[config.mk]
export PLATFORM = ihp-sg13g2
export DESIGN_NAME = seg7_bus_decoder
export DESIGN_NICKNAME = d
export VERILOG_FILES = /design/src/rtl/seg7_pkg.sv /design/src/rtl/seg7_glyph_decode.sv /design/src/rtl/seg7_bus_decoder.sv
export SDC_FILE = /design/constraint.sdc
export NUM_CORES = 1
export LEC_CHECK = 0
export BUFFER_PORTS_ARGS = -buffer_cell sg13g2_buf_2
export CAP_MARGIN = 20
export CORE_ASPECT_RATIO = 1.75
export CORE_UTILIZATION = 30
export CTS_BUF_LIST = sg13g2_buf_8 sg13g2_buf_16
export DETAILED_ROUTE_END_ITERATION = 12
export GPL_ROUTABILITY_DRIVEN = 0
export SETUP_SLACK_MARGIN = 0.05
export SYNTH_ARGS = -nofsm -noshare
export SYNTH_HDL_FRONTEND = slang
export SYNTH_SLANG_ARGS = --single-unit
[constraint.sdc]
create_clock -name clk -period 3 [get_ports clk]
set_clock_uncertainty 0.05 [all_clocks]
set_input_delay 0.3 -clock clk [delete_from_list [all_inputs] [get_ports clk]]
set_output_delay 0.3 -clock clk [all_outputs]
set_load 0.03 [all_outputs]
[src/rtl/seg7_pkg.sv]
// seg7_pkg: definitions shared by the seven-segment encoder and decoder.
//   SEG_BLANK - all-segments-off pattern (active-low bus, so all ones)
//   GLYPHS    - active-low glyph for each nibble; bit0=a .. bit6=g.
//               The encoder and decoder both index this one table,
//               so the two directions always agree.
//   state_t   - state of the bus decoder stability filter
package seg7_pkg;

  localparam logic [6:0] SEG_BLANK = 7'h7F;

  localparam logic [6:0] GLYPHS [0:15] = '{
    7'h40, 7'h79, 7'h24, 7'h30,   // 0 1 2 3
    7'h19, 7'h12, 7'h02, 7'h78,   // 4 5 6 7
    7'h00, 7'h10, 7'h08, 7'h03,   // 8 9 A b
    7'h46, 7'h21, 7'h06, 7'h0E    // C d E F
  };

  typedef enum logic [1:0] {
    IDLE   = 2'd0,
    SETTLE = 2'd1,
    HELD   = 2'd2
  } state_t;

endpackage

[src/rtl/seg7_glyph_decode.sv]
// seg7_glyph_decode: combinational inverse of the hex-to-7-segment table.
//   segs   in  7  active-low segment pattern, bit0=a .. bit6=g
//   nibble out 4  decoded hex value (0 when blank or not a glyph)
//   blank  out 1  pattern is all segments off
//   err    out 1  pattern is neither a glyph nor blank
module seg7_glyph_decode
  import seg7_pkg::*;
(
  input  logic [6:0] segs,
  output logic [3:0] nibble,
  output logic       blank,
  output logic       err
);

  logic found;

  always_comb begin
    nibble = 4'd0;
    found  = 1'b0;
    for (int i = 0; i < 16; i++) begin
      if (segs == GLYPHS[i]) begin
        nibble = 4'(i);
        found  = 1'b1;
      end
    end
    blank = (segs == SEG_BLANK);
    err   = !found && !blank;
  end

endmodule

[src/rtl/seg7_bus_decoder.sv]
// seg7_bus_decoder: monitors a multiplexed active-low seven-segment bus.
// A pattern {segs,dig_sel} must be seen unchanged for STABLE_CYCLES
// consecutive samples before it is captured; each capture for a single
// selected digit is decoded, published on the upd_* channel and stored
// in the per-digit shadow.
//
// Ports:
//   clk, rst_n   clock (rising edge), asynchronous active-low reset
//   segs         segment lines, active-low, bit0=a .. bit6=g
//   dig_sel      digit enables, active-low one-hot (all ones = none)
//   upd_valid    update pending
//   upd_ready    consumer accepts
//   upd_idx      digit index of the update
//   upd_nibble   decoded value (0 for blank or invalid)
//   upd_blank    captured pattern was blank
//   upd_err      captured pattern was not a legal glyph
//   digit_vals   shadow nibbles, digit i at [4i+3:4i]
//   digit_blank  per-digit blank flags
//   sel_err      sticky: stable pattern with several digits selected
//   ovf          sticky: capture overwrote an unaccepted update
//   dbg_state    current filter state (state_t encoding)
//
// Handshake: an update is offered while upd_valid=1 and its fields hold
// steady until a rising edge with upd_valid && upd_ready, which consumes
// it. A capture on that same edge loads the next update and keeps
// upd_valid high without flagging overflow.
module seg7_bus_decoder
  import seg7_pkg::*;
#(
  parameter int NUM_DIGITS    = 6,
  parameter int STABLE_CYCLES = 4,
  parameter int CNT_W         = 8,
  localparam int IDX_W        = (NUM_DIGITS > 1) ? $clog2(NUM_DIGITS) : 1
) (
  input  logic                    clk,
  input  logic                    rst_n,
  input  logic [6:0]              segs,
  input  logic [NUM_DIGITS-1:0]   dig_sel,
  output logic                    upd_valid,
  input  logic                    upd_ready,
  output logic [IDX_W-1:0]        upd_idx,
  output logic [3:0]              upd_nibble,
  output logic                    upd_blank,
  output logic                    upd_err,
  output logic [4*NUM_DIGITS-1:0] digit_vals,
  output logic [NUM_DIGITS-1:0]   digit_blank,
  output logic                    sel_err,
  output logic                    ovf,
  output logic [1:0]              dbg_state
);

  localparam int SW = 7 + NUM_DIGITS;

  // Sample register and stability filter
  logic [SW-1:0]    s_q;
  logic             match;
  state_t           state_q, state_d;
  logic [CNT_W-1:0] stab_cnt_q, stab_cnt_d;
  logic             capture;

  assign match     = ({segs, dig_sel} == s_q);
  assign dbg_state = state_q;

  always_ff @(posedge clk or negedge rst_n) begin
    if (!rst_n) begin
      s_q        <= '1;
      state_q    <= IDLE;
      stab_cnt_q <= '0;
    end else begin
      s_q        <= {segs, dig_sel};
      state_q    <= state_d;
      stab_cnt_q <= stab_cnt_d;
    end
  end

  always_comb begin
    state_d    = state_q;
    stab_cnt_d = stab_cnt_q;
    capture    = 1'b0;
    unique case (state_q)
      IDLE: begin
        if (!match) begin
          state_d    = SETTLE;
          stab_cnt_d = CNT_W'(1);
        end
      end
      SETTLE: begin
        if (!match) begin
          stab_cnt_d = CNT_W'(1);
        end else if (stab_cnt_q == CNT_W'(STABLE_CYCLES - 1)) begin
          capture = 1'b1;
          state_d = HELD;
        end else begin
          stab_cnt_d = stab_cnt_q + CNT_W'(1);
        end
      end
      HELD: begin
        if (!match) begin
          state_d    = SETTLE;
          stab_cnt_d = CNT_W'(1);
        end
      end
      default: begin
        state_d    = IDLE;
        stab_cnt_d = '0;
      end
    endcase
  end

  // Decode of the held (stable) pattern; s_q equals the inputs whenever
  // a capture fires, since capture requires match.
  logic [6:0]            cap_segs;
  logic [NUM_DIGITS-1:0] cap_sel;
  logic [3:0]            dec_nibble;
  logic                  dec_blank;
  logic                  dec_err;

  assign cap_segs = s_q[SW-1:NUM_DIGITS];
  assign cap_sel  = s_q[NUM_DIGITS-1:0];

  seg7_glyph_decode u_glyph (
    .segs   (cap_segs),
    .nibble (dec_nibble),
    .blank  (dec_blank),
    .err    (dec_err)
  );

  // Digit-select classification: count selected (low) lines, remember index
  logic [IDX_W-1:0] sel_idx;
  int unsigned      sel_cnt;
  logic             sel_one;
  logic             sel_multi;

  always_comb begin
    sel_idx = '0;
    sel_cnt = 0;
    for (int i = 0; i < NUM_DIGITS; i++) begin
      if (!cap_sel[i]) begin
        sel_idx = IDX_W'(i);
        sel_cnt = sel_cnt + 1;
      end
    end
    sel_one   = (sel_cnt == 1);
    sel_multi = (sel_cnt > 1);
  end

  logic load;
  assign load = capture && sel_one;

  // Update channel, shadow registers and sticky flags
  always_ff @(posedge clk or negedge rst_n) begin
    if (!rst_n) begin
      upd_valid   <= 1'b0;
      upd_idx     <= '0;
      upd_nibble  <= 4'd0;
      upd_blank   <= 1'b0;
      upd_err     <= 1'b0;
      digit_vals  <= '0;
      digit_blank <= '1;
      sel_err     <= 1'b0;
      ovf         <= 1'b0;
    end else begin
      if (load) begin
        upd_valid  <= 1'b1;
        upd_idx    <= sel_idx;
        upd_nibble <= dec_nibble;
        upd_blank  <= dec_blank;
        upd_err    <= dec_err;
        if (upd_valid && !upd_ready) begin
          ovf <= 1'b1;
        end
        for (int i = 0; i < NUM_DIGITS; i++) begin
          if (IDX_W'(i) == sel_idx) begin
            digit_blank[i] <= dec_blank;
            if (!dec_err) begin
              digit_vals[4*i +: 4] <= dec_nibble;
            end
          end
        end
      end else if (upd_valid && upd_ready) begin
        upd_valid <= 1'b0;
      end
      if (capture && sel_multi) begin
        sel_err <= 1'b1;
      end
    end
  end

endmodule

Word level (Yosys, flattened, before mapping)
Cells that the tools add are included.

word-level totals
  output and inout port bits = 44
  flip-flop bits (word level) = 65
  bits of input ports = 16

operators by class
  mux-type cells = 55
  $add $sub $neg = 6
  reduce and logical (&&, ||, !) cells = 28
  bitwise gates (word level) = 1
  order comparisons = 1
  equality and inequality tests = 30

operators by type and width
  operator                                               number
  adder 32 x 1 -> 32 bit (second input constant)         5
  2-to-1 mux 32 bit                                      5
  equality test 7 bit (second input constant)            5
  equality test 32 x 1 -> 1 bit (second input constant)  1
  > comparator 32 x 1 -> 1 bit (second input constant)   1
  2-to-1 mux 4 bit                                       8
  2-to-1 mux 1 bit                                       24
  2-to-1 mux 3 bit                                       8
  2-to-1 mux 8 bit                                       3
  equality test 7 x 5 -> 1 bit (second input constant)   3
  equality test 7 x 6 -> 1 bit (second input constant)   3
  AND reduction 3 bit                                    7
  one-hot mux 8 bit (2 select lines)                     1
  AND reduction 2 bit                                    8
  equality test 7 x 2 -> 1 bit (second input constant)   2
  equality test 7 x 4 -> 1 bit (second input constant)   2
  equality test 13 bit                                   1
  2-to-1 mux 2 bit                                       5
  adder 8 x 1 -> 8 bit (second input constant)           1
  equality test 8 x 2 -> 1 bit (second input constant)   1
  equality test 7 x 3 -> 1 bit (second input constant)   1
  logical NOT 7 bit                                      1
  equality test 2 x 3 -> 1 bit (first input constant)    2
  equality test 3 bit (first input constant)             2
  other kinds (13)                                       21

Longest topological paths before layout
Gate-level depths: netlist of the first run.

  word-level depth = 21
  mapped depth = 8

Hierarchy
Synthesis of the first run repeated with hierarchy kept, for this count alone.

unflattened totals
  cells, all modules = 334
  area, all modules = 6226.7 um^2

by module, submodules not included
  module             area an instance (um^2)  cells each  times used
  seg7_bus_decoder   5526.5                   267         1
  seg7_glyph_decode  700.2                    67          1

Least setup slack after synthesis of the first run
OpenSTA, ideal clock, no wires.

  path type = register to register
  from = register s_q[3]
  to = register digit_vals[0]
  cell stages (with the launch flop) = 9
  required time = 2831 ps
  path slack = 1305 ps
  data arrival time = 1526 ps
  path buffers = 2
  cells stage by stage = dfrbpq_1 buf_16 xor2_1 nand4_1 or4_1 nor4_2 buf_8 nand4_1 mux2_1

on the way
  longest elaborated chain between the ends = 8
  elaborated cells on any way between the ends = 15

ends and longest elaborated chain
  element                          line                     source
  start: declaration               seg7_bus_decoder.sv:55   logic [SW-1:0] s_q;
  start signal: assignment         seg7_bus_decoder.sv:70   s_q <= {segs, dig_sel};
  2-to-1 mux 32 bit                seg7_bus_decoder.sv:138  if (!cap_sel[i]) begin
  adder 32 x 1 -> 32 bit           seg7_bus_decoder.sv:140  sel_cnt = sel_cnt + 1;
  2-to-1 mux 32 bit                seg7_bus_decoder.sv:138
  adder 32 x 1 -> 32 bit           seg7_bus_decoder.sv:140
  2-to-1 mux 32 bit                seg7_bus_decoder.sv:138
  equality test 32 x 1 -> 1 bit    seg7_bus_decoder.sv:143  sel_one = (sel_cnt == 1);
  logical AND 1 bit                seg7_bus_decoder.sv:148  assign load = capture && sel_one;
  AND reduction 3 bit (no line) *  --
  end signal: indexed assignment   seg7_bus_decoder.sv:176  digit_vals[4*i +: 4] <= dec_nibble;
  end: declaration                 seg7_bus_decoder.sv:45   output logic [4*NUM_DIGITS-1:0] digit_vals,

Every way passes the cells marked *; elsewhere a longest branch is shown, timed or not.
A chain may end at the register's enable or synchronous reset.

Final worst setup path of the first run
  from = register stab_cnt_q[3]
  to = register digit_vals[1]

on the way
  longest elaborated chain between the ends = 6

ends and longest elaborated chain
  element                        line                     source
  start: declaration             seg7_bus_decoder.sv:58   logic [CNT_W-1:0] stab_cnt_q, stab_cnt_d;
  start signal: assignment       seg7_bus_decoder.sv:72   stab_cnt_q <= stab_cnt_d;
  equality test 8 x 2 -> 1 bit   seg7_bus_decoder.sv:90   end else if (stab_cnt_q == CNT_W'(STABLE_CYCLES - 1)) begin
  2-to-1 mux 1 bit               seg7_bus_decoder.sv:90
  2-to-1 mux 1 bit               seg7_bus_decoder.sv:88   if (!match) begin
  2-to-1 mux 1 bit               seg7_bus_decoder.sv:80   unique case (state_q)
  logical AND 1 bit              seg7_bus_decoder.sv:148
  AND reduction 3 bit (no line)  --

Every way passes these cells.

==> metrics.md, run 1 <==
| Metric | Value |
|---|---|
| Outcome | finished with violations |
| Failing checks | fanout limit |
| Fill cell count | 1209 |
| Starting density of the core | 30.8% |
| CTS tree | built |
| Placed insts | 380 |
| Final-stage net count | 415 |
| Multiplexer share of the synthesized area | 11.4% |
| Endpoints failing setup | 0 |
| Vias in the first global route | 2556 |
| LEAKAGE | 0.786 µW |
| Non-filler cells in the finished layout | 412 |
| Final Max Tran Viols | 0 |
| GRT Util Overall | 5.24% |
| Total Wirelength | 11.2 mm |
| N_diodes | 0 |
| 1st-iter DRT viols | 135 |
| Top cells by area, synth | dfrbpq_1 54%, mux2_1 11%, xor2_1 4.7% |
| Post-synthesis cell count | 312 |
| Setup TNS Final | 0 ps |
| Synthesized cell area | 0.00589 mm² |
| Worst skew pair latency | 300 ps |
| Register bit total from synthesis | 65 |
| Pre-antenna DRT Iters | 4 |
| Final worst slack | 927 ps |
| Tap Count | 0 |
| Vias per Instance | 6.05 |
| Initial antenna violation count | 0 |
| Pins over their fanout limit | 1 |
| Period minus WS final | 2070 ps |
| Synth Warn # | 1 |
| First-pass GRT wire length | 17.7 mm |
| Die X | 141 µm |
| Crit path max fanout | 8 |
| Place WS | 846 ps |
| Distinct cells, synth | 32 |
| Area of the multi-input gates | 0.00235 mm² |
| Max Cap Viol | 0 |
| Compound-Gate Fraction of Synth Area | 4.52% |
| Resized Gates After CTS | 0 |
| Worst Hold Class | input pin to flip-flop |
| Clock Pin Slew Worst Setup and Hold Paths | 30 ps |
| Fin crit share | 69.1% |
| Worst setup SP type | flip-flop |
| Most common cell in the netlist | dfrbpq_1 |
| RSZ-0062 raised after global routing | false |
| Register Area | 0.00318 mm² |
| Die Height | 220 µm |
| Syn-to-layout area delta | 23.0% |
| CTS Buf Count | 17 |
| Syn_area_per_cell | 18.9 µm² |
| Critical Path End Type | flip-flop |
| Overflow after GRT | 0 |
| Final Hold Viols | 0 |
| Sequential cell area fraction in the yosys report | 54.0% |
| Pin count of the biggest net entering global routing | 17 |
| DPL Wire Length | 8.74 mm |
| Clk sinks | 65 |
| Post-DRT Antenna Nets | 0 |
| Slew HR | 82.0% |
| Peak VDD IR | 4.84 mV |
| Core area | 0.0192 mm² |
| Mapped Nets | 328 |
| Routed len/inst | 27.1 µm |
| Pwr Density | 330 mW/mm² |
| Port-buffer cells | 59 |
| FMAX | 482 MHz |
| Row count | 48 |
| Root buffer cell | buf_8 |
| Die Area | 0.0311 mm² |
| CP required | 3130 ps |
| Via count | 2491 |
| Top cell type by total area after synthesis | dfrbpq_1 |
| Synth Flop Type | dfrbpq_1 |
| Share of cells above drive strength 1 | 19.4% |
| Io pins | 60 |
| Worst Tran Pin Value | 453 ps |
| Number of H-tree levels | 4 |
| Simple logic cell fraction of the synthesized area | 18.2% |
| DRC | 0 |
| Synth top cells by count | 65 x dfrbpq_1, 37 x mux2_1, 30 x inv_1 |
| Synth top area share | 54.0% |
| Hold-fix buffers, CTS | 0 |
| Post-CTS Setup Repair Bufs | 0 |
| Xor/xnor share of the synthesized area | 5.66% |
| CTS Buffer Depth | 2 |
| Largest family of logic cells by synthesized area | simple AND/OR/NAND/NOR gates |
| Kind of critical path | flip-flop to flip-flop |
| Critical Path AT | 2200 ps |
## state kept, by name, summed over array words and instances (netlist names), 2 cells and up
signal,count
digit_blank,6
s_q,13
digit_vals,24
stab_cnt_q,8
upd_nibble,4
dbg_state,2
upd_idx,3
## metal layers
layer	part of all wire, %	track usage, %	wire length (µm)	vias to the layer above
Metal2	53	14.1	5960	1111
Metal3	42	7.57	4670	71
Metal5	0.38	0	42	-
Metal1	-	-	-	1306
Metal4	4.4	0.0442	487	3
## cell families after synthesis
group / Yosys count
flip-flops: 65
AO/OA/AOI/OAI: 28
AND/OR/NAND/NOR: 112
XOR/XNOR: 23
multiplexers: 37
buffers and inverters: 47
## worst max-delay path: stages (launching register included)
cell	delay [ps]
dfrbpq_1	220
nor4_1	180
nand4_1	360
nor4_2	340
buf_1	240
nand4_1	350
mux2_1	200
## worst paths after layout
path	startpoint	end	slack, ps	cells past startpoint
setup / recovery	stab_cnt_q[3]	digit_vals[1]	930	6
hold / removal	dig_sel[1]	s_q[1]	80	2
setup reg to reg	stab_cnt_q[3]	digit_vals[1]	930	6
hold reg to reg	ovf	ovf	230	2
max in group asynchronous	rst_n	s_q[5]	1960	4
min in group asynchronous	rst_n	digit_vals[19]	170	1
## cell type report
| type | count | share of cell area [%] |
|---|---|---|
| clock buffer | 17 | 10.3 |
| clock inverter | 15 | 1.13 |
| inverter | 30 | 2.25 |
| multi-input combinational | 200 | 32.4 |
| sequential | 65 | 43.9 |
| timing repair buffer | 85 | 9.99 |
## through the flow
step	area (µm²)	total power, µW	hold WS [ps]	util (%)
after detailed placement	6420	1260	225	33.5
after global placement	6420	1260	222	33.5
final	7250	2390	79.8	37.8
after CTS	7250	2410	67.0	37.8
after floorplan	5890	1230	249	-
after global routing	7250	2460	71.3	37.8
## cell usage in the layout, fill, tap and decap left out, drive strengths merged, types with 13 or more instances in the layout
| cell type | n |
|---|---|
| buf | 102 |
| dfrbpq | 65 |
| inv | 45 |
| mux2 | 37 |
| nor2 | 22 |
| xor2 | 19 |
| nand2 | 18 |
| nand4 | 13 |
| o21ai | 13 |
## power by group
part           switching, µW  total (µW)  internal [µW]
logic                   47.9        77.2           29.3
registers               7.99        1180           1170
clock network            327        1140            812
total                    383        2390           2010
Power figures use the tool's default switching activity.
==> run 2, diff against run 1 <==
==> constraint.sdc (replaced) <==
create_clock -name clk -period 2.1 [get_ports clk]
set_clock_uncertainty 0.05 [all_clocks]
set_input_delay 0.21 -clock clk [delete_from_list [all_inputs] [get_ports clk]]
set_output_delay 0.21 -clock clk [all_outputs]
set_load 0.03 [all_outputs]
==> run 2 against run 1 <==
The flow still finishes with violations (fanout limit). Flip-flop and latch count unchanged. Worst hold slack got worse by 7.7 ps. Final cell count increased by 4.9%. Critical endpoint is now digit_vals[14]. Largest cell class unchanged.
==> metrics.md, run 2 (same netlist as run 1, synthesis figures left out) <==
| Metric | Value |
|---|---|
| Period minus WS final | 1950 ps |
| Top reg by flops | digit_vals |
| Total power | 3420 µW (+43%) |
| Row count | 48 (unchanged) |
| 1st-iter DRT viols | 126 (-6.7%) |
| Most frequent cells in the layout | 65 x dfrbpq_1, 60 x buf_2, 45 x inv_1 |
| Place WS | 210 ps (-636 ps) |
| Final Hold Viols | 0 (unchanged) |
| Final worst slack | 152 ps (-775 ps) |
| Seq pwr share | 49.2% (about the same) |
| Final Max Tran Viols | 0 (unchanged) |
| Worst Hold Class | input pin to flip-flop |
| Share of cells above drive strength 1 | 18.8% (-0.67 points) |
| Die Area | 0.0311 mm² (unchanged) |
| Pin count of the biggest net entering global routing | 17 (unchanged) |
| First-pass GRT wire length | 17.5 mm (-1.1%) |
| GRT Util Overall | 5.19% (-0.052 points) |
| Number of H-tree levels | 4 (unchanged) |
| Psw | 534 µW (+40%) |
| Sw Share | 15.6% (-0.36 points) |
| Peak VDD IR | 5.33 mV (+10%) |
| Routed len/inst | 26.3 µm (-3.1%) |
| Overflow after GRT | 0 (unchanged) |
| CTS Buffer Depth | 2 (unchanged) |
| Worst setup SP type | input pin |
| Fin crit share | 92.7% |
| DPL Wire Length | 9.01 mm (+3.2%) |
| FMAX | 513 MHz |
| Total Wirelength | 11.3 mm (+1.6%) |
| Pre-antenna DRT Iters | 4 (unchanged) |
| Clock Pin Slew Worst Setup and Hold Paths | 30 ps (about the same) |
| Post-DRT Antenna Nets | 0 (unchanged) |
| RSZ-0062 raised after global routing | false |
| Outcome | finished with violations |
| N_diodes | 0 (unchanged) |
| CTS tree | built |
| Wl on Metal2 | 6.36 mm (+6.7%) |
| Slew HR | 80.3% (-1.7 points) |
| Crit path max fanout | 8 (unchanged) |
| Root buffer cell | buf_8 |
| Kind of critical path | input pin to flip-flop |
| Endpoints failing setup | 0 (unchanged) |
| Worst skew pair latency | 300 ps (about the same) |
| Fill cell count | 1189 (-1.7%) |
| Failing checks | fanout limit |
| WL Metal4 | 431 µm (-11%) |
| Wire length on Metal3 | 4.54 mm (-2.8%) |
| Max reg flops | 24 (unchanged) |
| Critical Path End Type | flip-flop |
| Highest routed layer | Metal5 |
| Vias per Instance | 5.97 (-1.3%) |
| Max Cap Viol | 0 (unchanged) |
| Tap Count | 0 (unchanged) |
| Commonest non-fill, non-tap cell in the layout | dfrbpq_1 |
| Initial antenna violation count | 0 (unchanged) |
| Die Height | 220 µm (unchanged) |
| CP required | 2220 ps (-910 ps) |
| Clock power share | 47.1% (-0.5 points) |
| Biggest regs | digit_vals (24), s_q (13), stab_cnt_q (8) |
| Pwr Density | 455 mW/mm² (+38%) |
| Final-stage net count | 435 (+4.8%) |
| Setup TNS Final | 0 ps (unchanged) |
| Io pins | 60 (unchanged) |
| Worst Tran Pin Value | 495 ps (+41.9 ps) |
| Port-buffer cells | 59 (unchanged) |
| DRC | 0 (unchanged) |
| Starting density of the core | 30.8% (unchanged) |
| Pins over their fanout limit | 1 (unchanged) |
| Core area | 0.0192 mm² (unchanged) |
| LEAKAGE | 0.776 µW (-1.2%) |
| Logic pwr share | 3.7% (+0.5 points) |
| CTS Buf Count | 17 (unchanged) |
| Int Pwr | 2890 µW (+43%) |
| Via count | 2578 (+3.5%) |
| Die X | 141 µm (unchanged) |
| Clk sinks | 65 (unchanged) |
| Syn-to-layout area delta | 27.5% |
| Vias in the first global route | 2539 (-0.67%) |
| Critical Path AT | 2070 ps (-130 ps) |
run 2: changes by cell type in the layout (fill, tap and decap cells not counted):
cell / before / now
buf_1: 26 / 32
buf_2: 59 / 60
dlygate4sd3_1: 0 / 13
run 2: layout make-up:
cell class | instances | area (µm²) | share of cell area [%]
Sequential cell | 65 | 3180 | 42.4
Clock buffer | 17 | 749 | 9.97
Multi-Input combinational cell | 200 | 2350 | 31.2
Timing Repair Buffer | 105 | 989 | 13.2
Clock inverter | 15 | 81.6 | 1.09
Inverter | 30 | 163 | 2.17
run 2: worst paths after layout:
check	depth (start not counted)	from	endpoint	slack, ps
max in group asynchronous	3	rst_n	digit_vals[23]	1380
min in group asynchronous	1	rst_n	stab_cnt_q[6]	90
setup reg to reg	8	s_q[12]	digit_vals[14]	220
hold reg to reg	1	sel_err	sel_err	230
setup / recovery	10	segs[6]	digit_vals[14]	150
hold / removal	3	upd_ready	upd_valid	70
run 2: power groups by stage:
stage / registers (µW) / clock network, µW / logic (µW)
detailed placement: 1700 / 0 / 111
CTS: 1680 / 1640 / 126
global route: 1680 / 1700 / 140
finish: 1680 / 1610 / 125
floorplan: 1690 / 0 / 68.7
global placement: 1700 / 0 / 109
run 2: worst max-delay path, cell delays in order:
cell and delay, ps:
dlygate4sd3_1 350, buf_2 80, xor2_1 150, nand4_1 130
or4_1 270, nor4_2 180, buf_1 200, buf_1 120
and3_1 200, mux2_1 190
run 2: metal layers:
| layer | vias to the layer above | global-route usage [%] |
|---|---|---|
| Metal5 | - | 0 |
| Metal1 | 1350 | - |
| Metal2 | 1151 | 14.6 |
| Metal3 | 75 | 6.98 |
| Metal4 | 2 | 0 |
run 2: stage by stage:
| step | cells | utilization, % | hold WS, ps | instance area [µm²] |
|---|---|---|---|---|
| final | 432 | 39.2 | 72.0 | 7510 |
| after global placement | 387 | 33.8 | 222 | 6470 |
| after CTS | 431 | 39.1 | 1.40 | 7500 |
| after floorplan | 312 | - | 211 | 5890 |
| after global routing | 432 | 39.2 | 70.4 | 7510 |
| after detailed placement | 387 | 33.8 | 228 | 6470 |
run 2: what timing repair did:
| action | 4_1_cts | 5_1_grt |
|---|---|---|
| hold buffers | 12 | 1 |
| setup buffers | 0 | 0 |
| resized for setup | 0 | 0 |
| hold endpoints to repair | 12 | 1 |
